==> src/rtl/button_conditioner.sv <==
// Push-button conditioner: per-channel 2-flop synchroniser, counter-based debounce FSM,
// registered debounced level plus press/release/long-press one-cycle pulses.
module button_conditioner #(
    parameter int NUM_BUTTONS       = 2,
    parameter bit ACTIVE_LOW_IN     = 1'b1,
    parameter int DEBOUNCE_CYCLES   = 240000,
    parameter int LONG_PRESS_CYCLES = 12000000
) (
    input  logic                   clk,
    input  logic                   reset_n,
    input  logic [NUM_BUTTONS-1:0] btn_raw,
    output logic [NUM_BUTTONS-1:0] btn_level,
    output logic [NUM_BUTTONS-1:0] btn_press,
    output logic [NUM_BUTTONS-1:0] btn_release,
    output logic [NUM_BUTTONS-1:0] btn_long
);

    localparam int DW      = $clog2(DEBOUNCE_CYCLES + 1);
    localparam bit LONG_EN = (LONG_PRESS_CYCLES > 0);
    localparam int HW      = LONG_EN ? $clog2(LONG_PRESS_CYCLES + 1) : 1;

    localparam logic [DW-1:0] DCNT_LAST = DW'(DEBOUNCE_CYCLES - 1);
    localparam logic [HW-1:0] HCNT_LAST = LONG_EN ? HW'(LONG_PRESS_CYCLES - 1) : '0;
    localparam logic [HW-1:0] HCNT_MAX  = LONG_EN ? HW'(LONG_PRESS_CYCLES) : '0;

    // Pad level of a released button; the synchroniser resets to it so reset
    // never looks like a press.
    localparam logic [NUM_BUTTONS-1:0] INACTIVE = {NUM_BUTTONS{ACTIVE_LOW_IN}};

    typedef enum logic [1:0] {
        RELEASED,
        CONFIRM_PRESS,
        PRESSED,
        CONFIRM_RELEASE
    } state_t;

    logic [NUM_BUTTONS-1:0] r_sync1;
    logic [NUM_BUTTONS-1:0] r_sync2;
    logic [NUM_BUTTONS-1:0] w_pressed;

    // NOTE: sequential state uses non-blocking assignments so every flop samples
    // the pre-edge value of its source; blocking here would collapse the 2-flop chain.
    always_ff @(posedge clk or negedge reset_n) begin
        if (!reset_n) begin
            r_sync1 <= INACTIVE;
            r_sync2 <= INACTIVE;
        end else begin
            r_sync1 <= btn_raw;
            r_sync2 <= r_sync1;
        end
    end

    assign w_pressed = r_sync2 ^ INACTIVE;

    for (genvar g = 0; g < NUM_BUTTONS; g++) begin : g_chan
        state_t          r_state;
        logic [DW-1:0]   r_dcnt;
        logic [HW-1:0]   r_hcnt;
        logic            r_level;
        logic            r_press;
        logic            r_release;
        logic            r_long;

        always_ff @(posedge clk or negedge reset_n) begin
            if (!reset_n) begin
                r_state   <= RELEASED;
                r_dcnt    <= '0;
                r_hcnt    <= '0;
                r_level   <= 1'b0;
                r_press   <= 1'b0;
                r_release <= 1'b0;
                r_long    <= 1'b0;
            end else begin
                r_press   <= 1'b0;
                r_release <= 1'b0;
                r_long    <= 1'b0;
                case (r_state)
                    RELEASED: begin
                        if (w_pressed[g]) begin
                            r_state <= CONFIRM_PRESS;
                            r_dcnt  <= '0;
                        end
                    end
                    CONFIRM_PRESS: begin
                        if (!w_pressed[g]) begin
                            r_state <= RELEASED;
                        end else if (r_dcnt == DCNT_LAST) begin
                            r_state <= PRESSED;
                            r_level <= 1'b1;
                            r_press <= 1'b1;
                            r_hcnt  <= '0;
                        end else begin
                            r_dcnt <= r_dcnt + 1'b1;
                        end
                    end
                    PRESSED: begin
                        if (!w_pressed[g]) begin
                            r_state <= CONFIRM_RELEASE;
                            r_dcnt  <= '0;
                        end else begin
                            // Saturating one past the trigger value makes the long pulse one-shot.
                            if (r_hcnt != HCNT_MAX) r_hcnt <= r_hcnt + 1'b1;
                            if (LONG_EN && (r_hcnt == HCNT_LAST)) r_long <= 1'b1;
                        end
                    end
                    CONFIRM_RELEASE: begin
                        if (w_pressed[g]) begin
                            r_state <= PRESSED;
                        end else if (r_dcnt == DCNT_LAST) begin
                            r_state   <= RELEASED;
                            r_level   <= 1'b0;
                            r_release <= 1'b1;
                        end else begin
                            r_dcnt <= r_dcnt + 1'b1;
                        end
                    end
                    default: r_state <= RELEASED;
                endcase
            end
        end

        assign btn_level[g]   = r_level;
        assign btn_press[g]   = r_press;
        assign btn_release[g] = r_release;
        assign btn_long[g]    = r_long;
    end

endmodule

==> config.mk <==
export PLATFORM = asap7
export DESIGN_NAME = button_conditioner
export DESIGN_NICKNAME = d
export VERILOG_FILES = /design/src/rtl/button_conditioner.sv
export SDC_FILE = /design/constraint.sdc
export NUM_CORES = 1
export LEC_CHECK = 0
export BUFFER_PORTS_ARGS = -buffer_cell BUFx2_ASAP7_75t_R
export CELL_PAD_IN_SITES_DETAIL_PLACEMENT = 0
export CELL_PAD_IN_SITES_GLOBAL_PLACEMENT = 2
export CORE_MARGIN = 1
export CORE_UTILIZATION = 40
export CORNER = TC
export DETAILED_ROUTE_END_ITERATION = 6
export PLACE_DENSITY = 0.85
export SLEW_MARGIN = 20
export SYNTH_ARGS = -nofsm -noshare
export SYNTH_HDL_FRONTEND = slang
export SYNTH_SLANG_ARGS = --single-unit
export TNS_END_PERCENT = 1
==> constraint.sdc <==
# times in ps, capacitances in fF
create_clock -name clk -period 405 [get_ports clk]
set_input_delay 60.75 -clock clk [delete_from_list [all_inputs] [get_ports clk]]
set_output_delay 60.75 -clock clk [all_outputs]
set_load 3 [all_outputs]
# Word level (Yosys, flattened, before mapping)
# Cells that the tools add are included.
# totals
reg_bits	100
in_bits	4
word_cells	129
out_inout_bits	8
# classes
add_sub_neg	4
n_eq_ne	32
mux	62
n_reduce_logical	14
bitwise_logic	1
# op_table
op	n
$mux W24	8
$mux W18	10
$pmux W18 S4	2
$pmux W24 S2	2
$add A24 B1 Y24 const B	2
$eq A24 B24 Y1 const B	2
$ne A24 B24 Y1 const B	2
$add A18 B1 Y18 const B	2
$eq A18 B18 Y1 const B	2
$ne A2 B2 Y1 const B	16
$mux W1	24
$mux W2	12
$reduce_and A5 Y1	4
$pmux W2 S4	2
$reduce_and A4 Y1	4
$ne A3 B3 Y1 const B	4
$eq A2 B2 Y1 const B	4
$reduce_bool A2 Y1	4
$eq A2 B1 Y1 const B	2
$logic_not A2 Y1	2
$pmux W1 S2	2
$not A2 Y2	1

# Depth between registers and ports, before layout
# Gate-level depths: netlist of run 1.
# logic_depth
word_depth	4
ltp_mapped	9
mapped_depth_nobuf	6

# Worst setup path after synthesis of run 1
# Ideal clock, no wire load.
# synth_timing
path_type	reg-to-reg
start	reg g_chan[1].r_dcnt[0]
end	reg g_chan[1].r_hcnt[7]
stages_incl_launch_ff	9
t_arrival_ps	338.4
slack_ps	38.7
synth_period_minus_slack_ps	366.3
path_cell_list	DFFASRHQNx1 > OR4x1 > OR3x1 > OR3x1 > AO21x1 > BUFx2 > BUFx2 > OR4x1 > AOI22x1
# synth_via
elab_chain_len	3
# synth_rtl
item	line	rtl
from (decl)	57	logic [DW-1:0] r_dcnt;
from (signal assigned)	93	r_dcnt <= r_dcnt + 1'b1;
from (signal assigned)	114	r_dcnt <= r_dcnt + 1'b1;
$eq A18 B18 Y1	87	end else if (r_dcnt == DCNT_LAST) begin
$ne A2 B2 Y1 (no source line)	n/a	
$reduce_and A5 Y1 (no source line)	n/a	
to (signal assigned)	102	if (r_hcnt != HCNT_MAX) r_hcnt <= r_hcnt + 1'b1;
to (decl)	58	logic [HW-1:0] r_hcnt;
# No other way between the ends.
# A chain may end at the register's enable or synchronous reset.

# Final worst setup path of run 1
# layout_timing
start	reg g_chan[1].r_dcnt[1]
end	reg g_chan[1].r_hcnt[3]
# Same word-level chain as after synthesis.

==> impl_metrics.csv, run 1 <==
group,metric,value,unit
clock_tree,worstSkewPairLatency,68,ps
logic_synthesis,postSynthCellCount,584,
logic_synthesis,synthDominantAreaCellType,"DFFASRHQNx1",
min_path,hold_path_depth,2,
route,route.detailed.wl_per_inst,1.88,microns
timing,final_count_of_pins_violating_max_slew,0,
min_path,holdCritPathClass,"in2reg",
grt,grt_max_degree,49,
logic_synthesis,post_synthesis_async_set_or_reset_flop_share,100,%
critical_path,r2r_end,"g_chan[1].r_hcnt[3]$_DFFE_PN0P_",
route,route.antenna.remaining_nets,0,
timing,fin_setup_tns,0,ps
critical_path,timing.rr.start,"g_chan[1].r_dcnt[1]$_DFFE_PN0P_",
pwr,share_comb_of_total_power,9.3,%
layout,n_fill_cell,1033,
clock_tree,tritoncts,"built",
pwr,total_power_divided_by_cell_area,4160,mW/mm^2
layout,final_nets,703,
placement,numPortBuffers,11,
floorplan,row_count,52,
critical_path,start_kind,"flop",
floorplan,core-area,201,sq um
placement,pre_cts_slack,37.8,ps
layout,layout-area-overhead-vs-synth,12.1,%
placement,finalWeightedCongestion,0.564,
critical_path,cp_arrival,419,ps
layout,antenna-diode-count,0,
route,drt_pre_antenna_iters,2,
clock_tree,clk_transition_reported_paths,31,ps
route,num_vias,5742,
logic_synthesis,synth.cell_area,82.6,sq um
logic_synthesis,ys_seq_elements,100,
clock_tree,cts.htree.levels,3,
pwr,internal-power,254,uW
critical_path,crit_start,"g_chan[1].r_dcnt[1]$_DFFE_PN0P_",
logic_synthesis,ys_top_cells_by_area,"DFFASRHQNx1 46%, OAI21x1 5.9%, OR3x1 5.9%",
placement,final_hpwl_dp,1080,microns
critical_path,crit_path_max_fanout,12,
critical_path,reg2reg_depth,6,
route,detailedRoute.firstIterationViolations,150,
pwr,ir_worst_vdd,1.66,mV
grt,grt_pass1_wl,2490,microns
outcome,outcome,"completed",
timing,worst_hold_slack,5.74,ps
route,mean_number_of_vias_per_cell,7.11,
floorplan,chipWidth,16.4,microns
critical_path,worstSetupPathType,"reg2reg",
grt,first_global_vias,5254,
clock_tree,cts_num_sinks,100,
timing,setup-violations-final,0,
layout,seq_area,37.9,sq um
pwr,reported_leakage_power,66.8,nW
grt,grt_overflow,0,
floorplan,fp.dieArea,268,sq um
route,dr_drc_count,0,
critical_path,critPathCapture,"g_chan[1].r_hcnt[3]$_DFFE_PN0P_",
floorplan,io_pins,12,
logic_synthesis,yosysTopAreaCellShare,45.9,%
logic_synthesis,share_of_synthesized_area_occupied_by_flip_flops_and_latches,45.9,%
floorplan,starting_density_of_the_core,41.1,%
timing,timing_worst_slew_pin_value,165,ps
run,max_cap_viol_count,0,
layout,most-common-layout-cells,"100 x DFFASRHQNx1, 100 x TIEHIx1, 70 x INVx1",
timing,grt_setup_unrepaired,"no",
logic_synthesis,synthesis.area_per_instance,0.141,sq um
critical_path,rrSetupSlack,36,ps
timing,worst_clk_skew,5.59,ps
grt,global_route.usage.total,7.11,%
floorplan,die_height,16.4,microns
logic_synthesis,netlist-cell-type-count,34,
pwr,switching_share,33.9,%
pwr,clkPwrFrac,44.9,%
logic_synthesis,dominant_register_cell_in_the_synthesized_netlist,"DFFASRHQNx1",
route,route.final.wire_length,1520,microns
clock_tree,root_buf_cell,"BUFx4",
timing,post-route-min-period,369,ps
timing,relSlewSlack,48.4,%
timing,finalCritPeriodShare,91.2,%
timing,highest_attainable_clock_frequency,2710,MHz
pwr,net-switching-power,131,uW
clock_tree,cts-resized-gates,0,
critical_path,critical_path.endpoint_type,"flop",
logic_synthesis,yosys_warnings,1,
pwr,power_frac_seq,45.8,%
layout,final_layout_size_suffix_gt1_share,21.2,%
critical_path,timing.critical_path.required,455,ps
timing,worst_case_setup_margin_in_the_final_layout,35.8,ps
timing,finalHoldViolations,0,
clock_tree,cts_buffers,9,
layout,multi_input_area,39.4,sq um
clock_tree,clockBufferDepth,2,
-- worst min path at each step --
stage | start | endpoint | slack [ps]
after floorplan | reset_n | r_sync1[0]$_DFF_PN1_ | 34
after global placement | r_sync1[0]$_DFF_PN1_ | r_sync2[0]$_DFF_PN1_ | 47
after detailed placement | r_sync1[0]$_DFF_PN1_ | r_sync2[0]$_DFF_PN1_ | 47
after CTS | btn_raw[0] | r_sync1[0]$_DFF_PN1_ | 2
after global routing | btn_raw[0] | r_sync1[0]$_DFF_PN1_ | 0.1
final | btn_raw[0] | r_sync1[0]$_DFF_PN1_ | 6
-- Yosys cell counts, drive strengths merged, types with 12 or more instances --
| library cell | instances |
|---|---|
| AND2 | 25 |
| AND3 | 31 |
| AND4 | 14 |
| AO21 | 29 |
| BUF | 28 |
| DFFASRHQN | 100 |
| INV | 70 |
| NAND2 | 26 |
| NOR2 | 13 |
| OA21 | 32 |
| OAI21 | 42 |
| OR2 | 16 |
| OR3 | 57 |
| OR4 | 30 |
| OR5 | 12 |
-- worst max-delay path, cell delays in order (launching register included) --
cell and delay [ps]:
DFFASRHQNx1 74, OR4x1 59, OR3x1 43, OR3x1 31, AO21x1 51, NOR2x1 52
AO32x1 35
-- power by group through the flow --
stage	Combinational, mW	Sequential, mW	Clock (mW)
after global routing	0.0382	0.177	0.187
final	0.0358	0.176	0.173
after CTS	0.0356	0.176	0.178
after floorplan	0.0241	0.182	0
after global placement	0.0348	0.182	0
after detailed placement	0.0351	0.182	0
-- what timing repair did --
action / in CTS / in global routing
hold buffers: 2 / 0
setup endpoints to repair: 0 / 0
setup buffers: 0 / 0
endpoints found under the hold margin: 2 / 0
-- layout make-up --
type	instances	area share, %
multi-input combinational	385	42.6
sequential	100	41.0
tie	100	4.73
inverter	70	3.31
tap	104	3.28
timing repair buffer	33	2.93
clock buffer	12	1.59
clock inverter	4	0.599
-- cells by family (layout without fill, tap and decap cells) --
family / after synthesis / after routing / synth area share, %
other: 1 / 100 / 0.0530
AOI/OAI and AO/OA: 140 / 140 / 18.9
xor gates and xnor gates: 12 / 12 / 2.33
and+or+nand+nor: 233 / 233 / 26.5
DFF: 100 / 100 / 45.9
buffers and inverters: 98 / 119 / 6.29
-- metal layers --
metal	wire length [microns]	track usage, %
M2	620	16.9
M3	778	14.5
M4	104	1.76
M5	19	1.56
M6	0	0
M7	0	0
-- registers in the layout, summed over array words and instances, names as in the netlist --
name              flops
g_chan.r_dcnt        36
g_chan.r_hcnt        48
g_chan.r_level        2
g_chan.r_long         2
g_chan.r_press        2
g_chan.r_release      2
g_chan.r_state        4
r_sync1               2
r_sync2               2
-- metrics by stage --
step / power, mW / util [%] / area (sq um) / cells
after floorplan: 0.206 / - / 86.9 / 683
after global placement: 0.217 / 45.0 / 90.4 / 790
after detailed placement: 0.218 / 45.0 / 90.4 / 790
after CTS: 0.390 / 46.1 / 92.6 / 808
after global routing: 0.402 / 46.1 / 92.6 / 808
final: 0.385 / 46.1 / 92.6 / 808
(Power assumes the default switching activity.)
==> run 2, diff against run 1 <==
clock period = 470 ps   (was 405 ps; I/O delays follow)
==> impl_metrics.csv, run 2 (same netlist as run 1, synthesis figures left out) <==
group,metric,value,unit
outcome,outcome,"completed",
route,route.detailed.wl_per_inst,1.85,microns
layout,most-common-layout-cells,"100 x DFFASRHQNx1, 100 x TIEHIx1, 70 x INVx1",
clock_tree,cts-resized-gates,0,
critical_path,cp_arrival,449,ps
critical_path,crit_path_max_fanout,17,
critical_path,worstSetupPathType,"reg2reg",
timing,post-route-min-period,398,ps
route,route.antenna.remaining_nets,0,
critical_path,timing.critical_path.required,521,ps
timing,setup-violations-final,0,
grt,global_route.usage.total,6.87,%
layout,largest_reg_flops,48,
pwr,total_power_divided_by_cell_area,3590,mW/mm^2
route,detailedRoute.firstIterationViolations,121,
timing,grt_setup_unrepaired,"no",
clock_tree,cts_num_sinks,100,
placement,numPortBuffers,11,
clock_tree,clockBufferDepth,2,
timing,relSlewSlack,24.7,%
critical_path,start_kind,"flop",
critical_path,r2r_end,"g_chan[1].r_hcnt[10]$_DFFE_PN0P_",
critical_path,critical_path.endpoint_type,"flop",
floorplan,row_count,52,
route,wl_m2,599,microns
timing,fin_setup_tns,0,ps
route,num_vias,5641,
layout,layout-area-overhead-vs-synth,10.3,%
layout,reg_top3,"g_chan.r_hcnt: 48 flops, g_chan.r_dcnt: 36 flops, g_chan.r_state: 4 flops",
layout,n_fill_cell,1041,
critical_path,reg2reg_depth,6,
timing,worst_case_setup_margin_in_the_final_layout,71.6,ps
clock_tree,worstSkewPairLatency,69,ps
timing,worst_clk_skew,6.11,ps
floorplan,chipWidth,16.4,microns
floorplan,die_height,16.4,microns
timing,final_count_of_pins_violating_max_slew,0,
layout,top_register,"g_chan.r_hcnt",
timing,highest_attainable_clock_frequency,2510,MHz
grt,grt_pass1_wl,2430,microns
layout,final_layout_size_suffix_gt1_share,19.2,%
min_path,hold_path_depth,2,
clock_tree,cts.htree.levels,3,
layout,antenna-diode-count,0,
clock_tree,cts_setup_buffers,0,
placement,pre_cts_slack,79.6,ps
floorplan,fp.dieArea,268,sq um
pwr,ir_worst_vdd,1.41,mV
timing,finalHoldViolations,0,
route,mean_number_of_vias_per_cell,7.13,
critical_path,timing.critical_path.cells,"OR4x1 -> OR3x1 -> OR3x1 -> AO21x1 -> NOR2x1 -> AO32x1",
route,drt_pre_antenna_iters,4,
timing,finalCritPeriodShare,84.8,%
grt,grt_overflow,0,
floorplan,io_pins,12,
clock_tree,root_buf_cell,"BUFx4",
run,max_cap_viol_count,0,
grt,grt_max_degree,62,
critical_path,critical-path-slowest-cell,"DFFASRHQNx1",
route,dr_drc_count,0,
clock_tree,cts-hold-fix-buffers,2,
pwr,reported_leakage_power,64.0,nW
clock_tree,cts_buffers,9,
min_path,hold-path-endpoint,"r_sync1[1]$_DFF_PN1_",
critical_path,timing.rr.start,"g_chan[1].r_dcnt[0]$_DFFE_PN0P_",
floorplan,starting_density_of_the_core,41.1,%
placement,finalWeightedCongestion,0.559,
timing,timing_worst_slew_pin_value,241,ps
grt,first_global_vias,5157,
critical_path,rrSetupSlack,72,ps
route,m3RoutedLength,739,microns
route,routed_length_on_m4,106,microns
clock_tree,clk_transition_reported_paths,33,ps
placement,final_hpwl_dp,1020,microns
critical_path,critPathMaxStageDelay,82,ps
critical_path,cpMostUsedCell,"OR3x1",
route,route.final.wire_length,1460,microns
min_path,startpoint_of_the_worst_hold_path,"btn_raw[1]",
floorplan,core-area,201,sq um
min_path,holdCritPathClass,"in2reg",
layout,final_nets,686,
clock_tree,tritoncts,"built",
## run 2: changes by cell type in the layout (fill, tap and decap cells not counted), sizes merged
cell,delta
BUF,-19
INV,+2
## run 2: per-layer routing
| layer | GRT usage (%) | vias up | part of all wire (%) |
|---|---|---|---|
| M6 | 0 | 0 | 0 |
| M7 | 0 | - | 0 |
| M2 | 16.5 | 3219 | 41 |
| M4 | 2.08 | 16 | 7.2 |
| M3 | 13.7 | 252 | 50 |
| M5 | 1.24 | 0 | 1.2 |
| M1 | - | 2154 | - |
## run 2: worst max-delay path by stage
stage	depth (start not counted)	startpoint	end
after CTS	6	g_chan[1].r_dcnt[0]$_DFFE_PN0P_	g_chan[1].r_hcnt[10]$_DFFE_PN0P_
final	6	g_chan[1].r_dcnt[0]$_DFFE_PN0P_	g_chan[1].r_hcnt[10]$_DFFE_PN0P_
after detailed placement	6	g_chan[1].r_dcnt[0]$_DFFE_PN0P_	g_chan[1].r_hcnt[3]$_DFFE_PN0P_
after global placement	6	g_chan[1].r_dcnt[0]$_DFFE_PN0P_	g_chan[1].r_hcnt[10]$_DFFE_PN0P_
after global routing	6	g_chan[1].r_dcnt[0]$_DFFE_PN0P_	g_chan[1].r_hcnt[10]$_DFFE_PN0P_
after floorplan	8	g_chan[1].r_dcnt[0]$_DFFE_PN0P_	g_chan[1].r_hcnt[7]$_DFFE_PN0P_
## run 2: cell type report
class,instances,area (sq um),share of cell area [%]
Timing Repair Buffer,16,1.28,1.41
Tie cell,100,4.37,4.80
Clock inverter,6,0.889,0.976
Clock buffer,10,1.12,1.23
Tap cell,104,3.03,3.33
Multi-Input combinational cell,385,39.4,43.3
Inverter,70,3.06,3.36
Sequential cell,100,37.9,41.6
## run 2: power breakdown
group	total (mW)	switching (mW)	internal, mW
Clock	0.147	0.0939	0.0527
Combinational	0.0273	0.0189	0.00836
Sequential	0.153	0.00606	0.147
Total	0.327	0.119	0.208
## run 2: worst max-delay path: cells and delay by family (launching register included)
family,cells,cell delay [ps]
AO/OA/AOI/OAI,2,101
flip-flops,1,82
AND/OR/NAND/NOR,4,194
## run 2: per-stage QoR
step	instance area, sq um	total power, mW	utilization [%]	instances	hold slack [ps]
after global routing	91.1	0.341	45.3	791	6.83
after detailed placement	89.0	0.186	44.3	773	48.4
final	91.1	0.327	45.3	791	13.4
after floorplan	86.9	0.178	-	683	43.8
after CTS	91.1	0.332	45.3	791	10.2
after global placement	89.0	0.185	44.3	773	47.0
==> run 3, diff against run 2 <==
ABC_AREA = 1   (was default)
CORE_UTILIZATION = 39   (was 40)
PLACE_DENSITY = 0.89   (was 0.85)
clock period = 320 ps   (was 470 ps; I/O delays follow)
==> impl_metrics.csv, run 3 <==
group,metric,value,unit
outcome,outcome,"completed",
layout,final_nets,1097,
logic_synthesis,dominant_register_cell_in_the_synthesized_netlist,"DFFASRHQNx1",
timing,post-route-min-period,310,ps
clock_tree,root_buf_cell,"BUFx4",
critical_path,critical_path.endpoint_type,"flop",
critical_path,crit_start,"g_chan[1].r_dcnt[16]$_DFFE_PN0P_",
layout,final_common_cell,"NAND2x1",
timing,relSlewSlack,55.5,%
critical_path,worst-path-stages,10,
critical_path,cpMostUsedCell,"NAND2x1",
layout,n_fill_cell,1580,
layout,most-common-layout-cells,"153 x NAND2x1, 135 x OAI21x1, 120 x INVx1",
timing,timing_worst_slew_pin_value,142,ps
clock_tree,worstSkewPairLatency,68,ps
route,num_vias,8020,
floorplan,die_height,19.1,microns
layout,top_register,"g_chan.r_hcnt",
floorplan,fp.dieArea,366,sq um
pwr,totalPowerFinal,545,uW
clock_tree,cts.htree.levels,3,
critical_path,timing.rr.start,"g_chan[1].r_dcnt[16]$_DFFE_PN0P_",
critical_path,critPathMaxStageDelay,72,ps
route,mean_number_of_vias_per_cell,6.56,
route,detailedRoute.firstIterationViolations,153,
grt,first_global_vias,7441,
route,route.detailed.wl_per_inst,1.77,microns
timing,setup-violations-final,0,
critical_path,cpLargestDelayFamily,"simple AND/OR/NAND/NOR gates",
grt,grt_overflow,0,
placement,finalWeightedCongestion,0.566,
floorplan,io_pins,12,
route,route.final.wire_length,2160,microns
floorplan,starting_density_of_the_core,39.4,%
critical_path,critPathCapture,"g_chan[1].r_dcnt[0]$_DFFE_PN0P_",
critical_path,start_kind,"flop",
placement,detailed_place.area,127,sq um
floorplan,row_count,63,
timing,worst_case_setup_margin_in_the_final_layout,9.96,ps
logic_synthesis,post_synth_most_frequent_cells,"154 x NAND2x1, 135 x OAI21x1, 120 x INVx1, 117 x NOR2x1, 100 x DFFASRHQNx1",
layout,post-route-cell-area,129,sq um
min_path,holdCritPathClass,"in2async",
critical_path,cp_num_buf_inv,1,
timing,finalCritPeriodShare,96.9,%
layout,largest_reg_flops,48,
route,m3RoutedLength,1100,microns
critical_path,crit_path_max_fanout,31,
logic_synthesis,synthDominantAreaCellType,"DFFASRHQNx1",
floorplan,chipWidth,19.1,microns
timing,worst_clk_skew,5.53,ps
layout,final_layout_size_suffix_gt1_share,18.1,%
pwr,ir_worst_vdd,1.34,mV
timing,final_count_of_pins_violating_max_slew,0,
placement,pre_cts_slack,4.79,ps
logic_synthesis,postSynthCellCount,926,
logic_synthesis,synthesis.area_per_instance,0.124,sq um
clock_tree,clockBufferDepth,2,
route,route.antenna.remaining_nets,0,
layout,antenna-diode-count,0,
layout,seq_area,37.9,sq um
clock_tree,cts_buffers,9,
grt,global_route.usage.total,7.34,%
critical_path,rrSetupSlack,10,ps
timing,worst_hold_slack,4.82,ps
critical_path,reg2reg_depth,10,
layout,finalNonFillerCells,1222,
timing,finalHoldViolations,0,
critical_path,timing.critical_path.cells,"NOR2x1 -> NAND2x1 -> NOR2x1 -> NAND2x2 -> NOR2x2 -> NAND2x2 -> NAND2x1 -> BUFx8 -> NAND2x1 -> OAI21x1",
placement,placed_cells,1197,
layout,layout-area-overhead-vs-synth,13.1,%
critical_path,timing.critical_path.required,369,ps
critical_path,critical-path-slowest-cell,"DFFASRHQNx1",
grt,grt_pass1_wl,3540,microns
logic_synthesis,yosys_warnings,1,
grt,grt_max_degree,40,
logic_synthesis,synth.cell_area,114,sq um
timing,highest_attainable_clock_frequency,3230,MHz
layout,layout.core_utilization,44.6,%
placement,final_hpwl_dp,1630,microns
timing,fin_setup_tns,0,ps
critical_path,r2r_end,"g_chan[1].r_dcnt[0]$_DFFE_PN0P_",
layout,reg_top3,"g_chan.r_hcnt: 48 flops, g_chan.r_dcnt: 36 flops, g_chan.r_state: 4 flops",
route,drt_pre_antenna_iters,4,
logic_synthesis,yosysTopAreaCellShare,33.1,%
logic_synthesis,yosys.cell_count.top_type,"NAND2x1",
route,routed_length_on_m4,117,microns
pwr,total_power_divided_by_cell_area,4210,mW/mm^2
floorplan,core-area,290,sq um
layout,multi_input_area,67.7,sq um
route,wl_m2,917,microns
pwr,reported_leakage_power,101,nW
logic_synthesis,share_of_synthesized_area_occupied_by_flip_flops_and_latches,33.1,%
run,max_cap_viol_count,0,
clock_tree,tritoncts,"built",
route,dr_drc_count,0,
placement,numPortBuffers,11,
clock_tree,cts_num_sinks,100,
logic_synthesis,post_synthesis_async_set_or_reset_flop_share,100,%
critical_path,cp_arrival,359,ps
logic_synthesis,netlist-cell-type-count,31,
clock_tree,clk_transition_reported_paths,30,ps
critical_path,worstSetupPathType,"reg2reg",
logic_synthesis,ys_top_cells_by_area,"DFFASRHQNx1 33%, OAI21x1 14%, NAND2x1 12%",
logic_synthesis,ys_seq_elements,100,
run 3: changes by cell type after synthesis, sizes merged, moves of 13 or more:
cell   before  now
NAND3       2   15
OR2        16    2
OAI21      42  135
OA21       32   11
AO21       29   51
XOR2        4   20
AOI21      10   24
NOR2       13  121
OR3        57   12
NAND2      26  159
INV        70  124
OR4        30    7
run 3: how the worst min path moves through the flow:
stage,start,end,slack (ps),depth (start not counted)
2_1_floorplan,reset_n,r_sync1[0]$_DFF_PN1_,21,0
3_3_place_gp,r_sync1[0]$_DFF_PN1_,r_sync2[0]$_DFF_PN1_,48,1
3_5_place_dp,r_sync1[0]$_DFF_PN1_,r_sync2[0]$_DFF_PN1_,48,1
4_1_cts,reset_n,g_chan[0].r_dcnt[9]$_DFFE_PN0P_,6,2
5_1_grt,reset_n,g_chan[0].r_dcnt[9]$_DFFE_PN0P_,5,2
6_report,reset_n,g_chan[0].r_dcnt[9]$_DFFE_PN0P_,5,2
run 3: per-layer routing:
metal	GRT usage, %	up-vias	part of all wire, %
M6	0	0	0
M5	1.30	0	1.2
M7	0	-	0
M4	1.10	22	5.4
M3	15.2	281	51
M1	-	3202	-
M2	18.0	4515	42
run 3: timing repair:
action                                  CTS  global route
hold buffers                              5             0
endpoints found under the setup margin   14            52
pin swaps                                 1             1
hold endpoints to repair                 19             0
setup buffers                             2             4
gates resized for setup                   0             4
run 3: final cells by class:
class,instances,share of cell area (%)
clock buffer,13,1.19
clock inverter,1,0.0563
sequential,100,29.3
multi-input combinational,662,52.3
timing repair buffer,96,6.61
tap,126,2.84
inverter,124,4.28
tie,100,3.38
run 3: where the power goes:
group	internal [mW]	switching (mW)	leakage (nW)
Sequential	0.216	0.00586	14.3
Combinational	0.0327	0.0761	85.1
Clock	0.0893	0.124	2.00
run 3: kinds of logic (layout without fill, tap and decap cells):
logic type | after synthesis | count (layout) | synth area share [%]
xor+xnor | 24 | 24 | 3.36
simple gates | 409 | 409 | 33.6
other cells | 1 | 100 | 0.0382
flops | 100 | 100 | 33.1
compound gates | 229 | 229 | 22.1
buf+inv | 163 | 234 | 7.72
run 3: worst reg2reg max path: stages (launching register included):
cell and delay (ps):
DFFASRHQNx1 72, NOR2x1 31, NAND2x1 22, NOR2x1 20
NAND2x2 13, NOR2x2 16, NAND2x2 18, NAND2x1 16
BUFx8 39, NAND2x1 32, OAI21x1 11
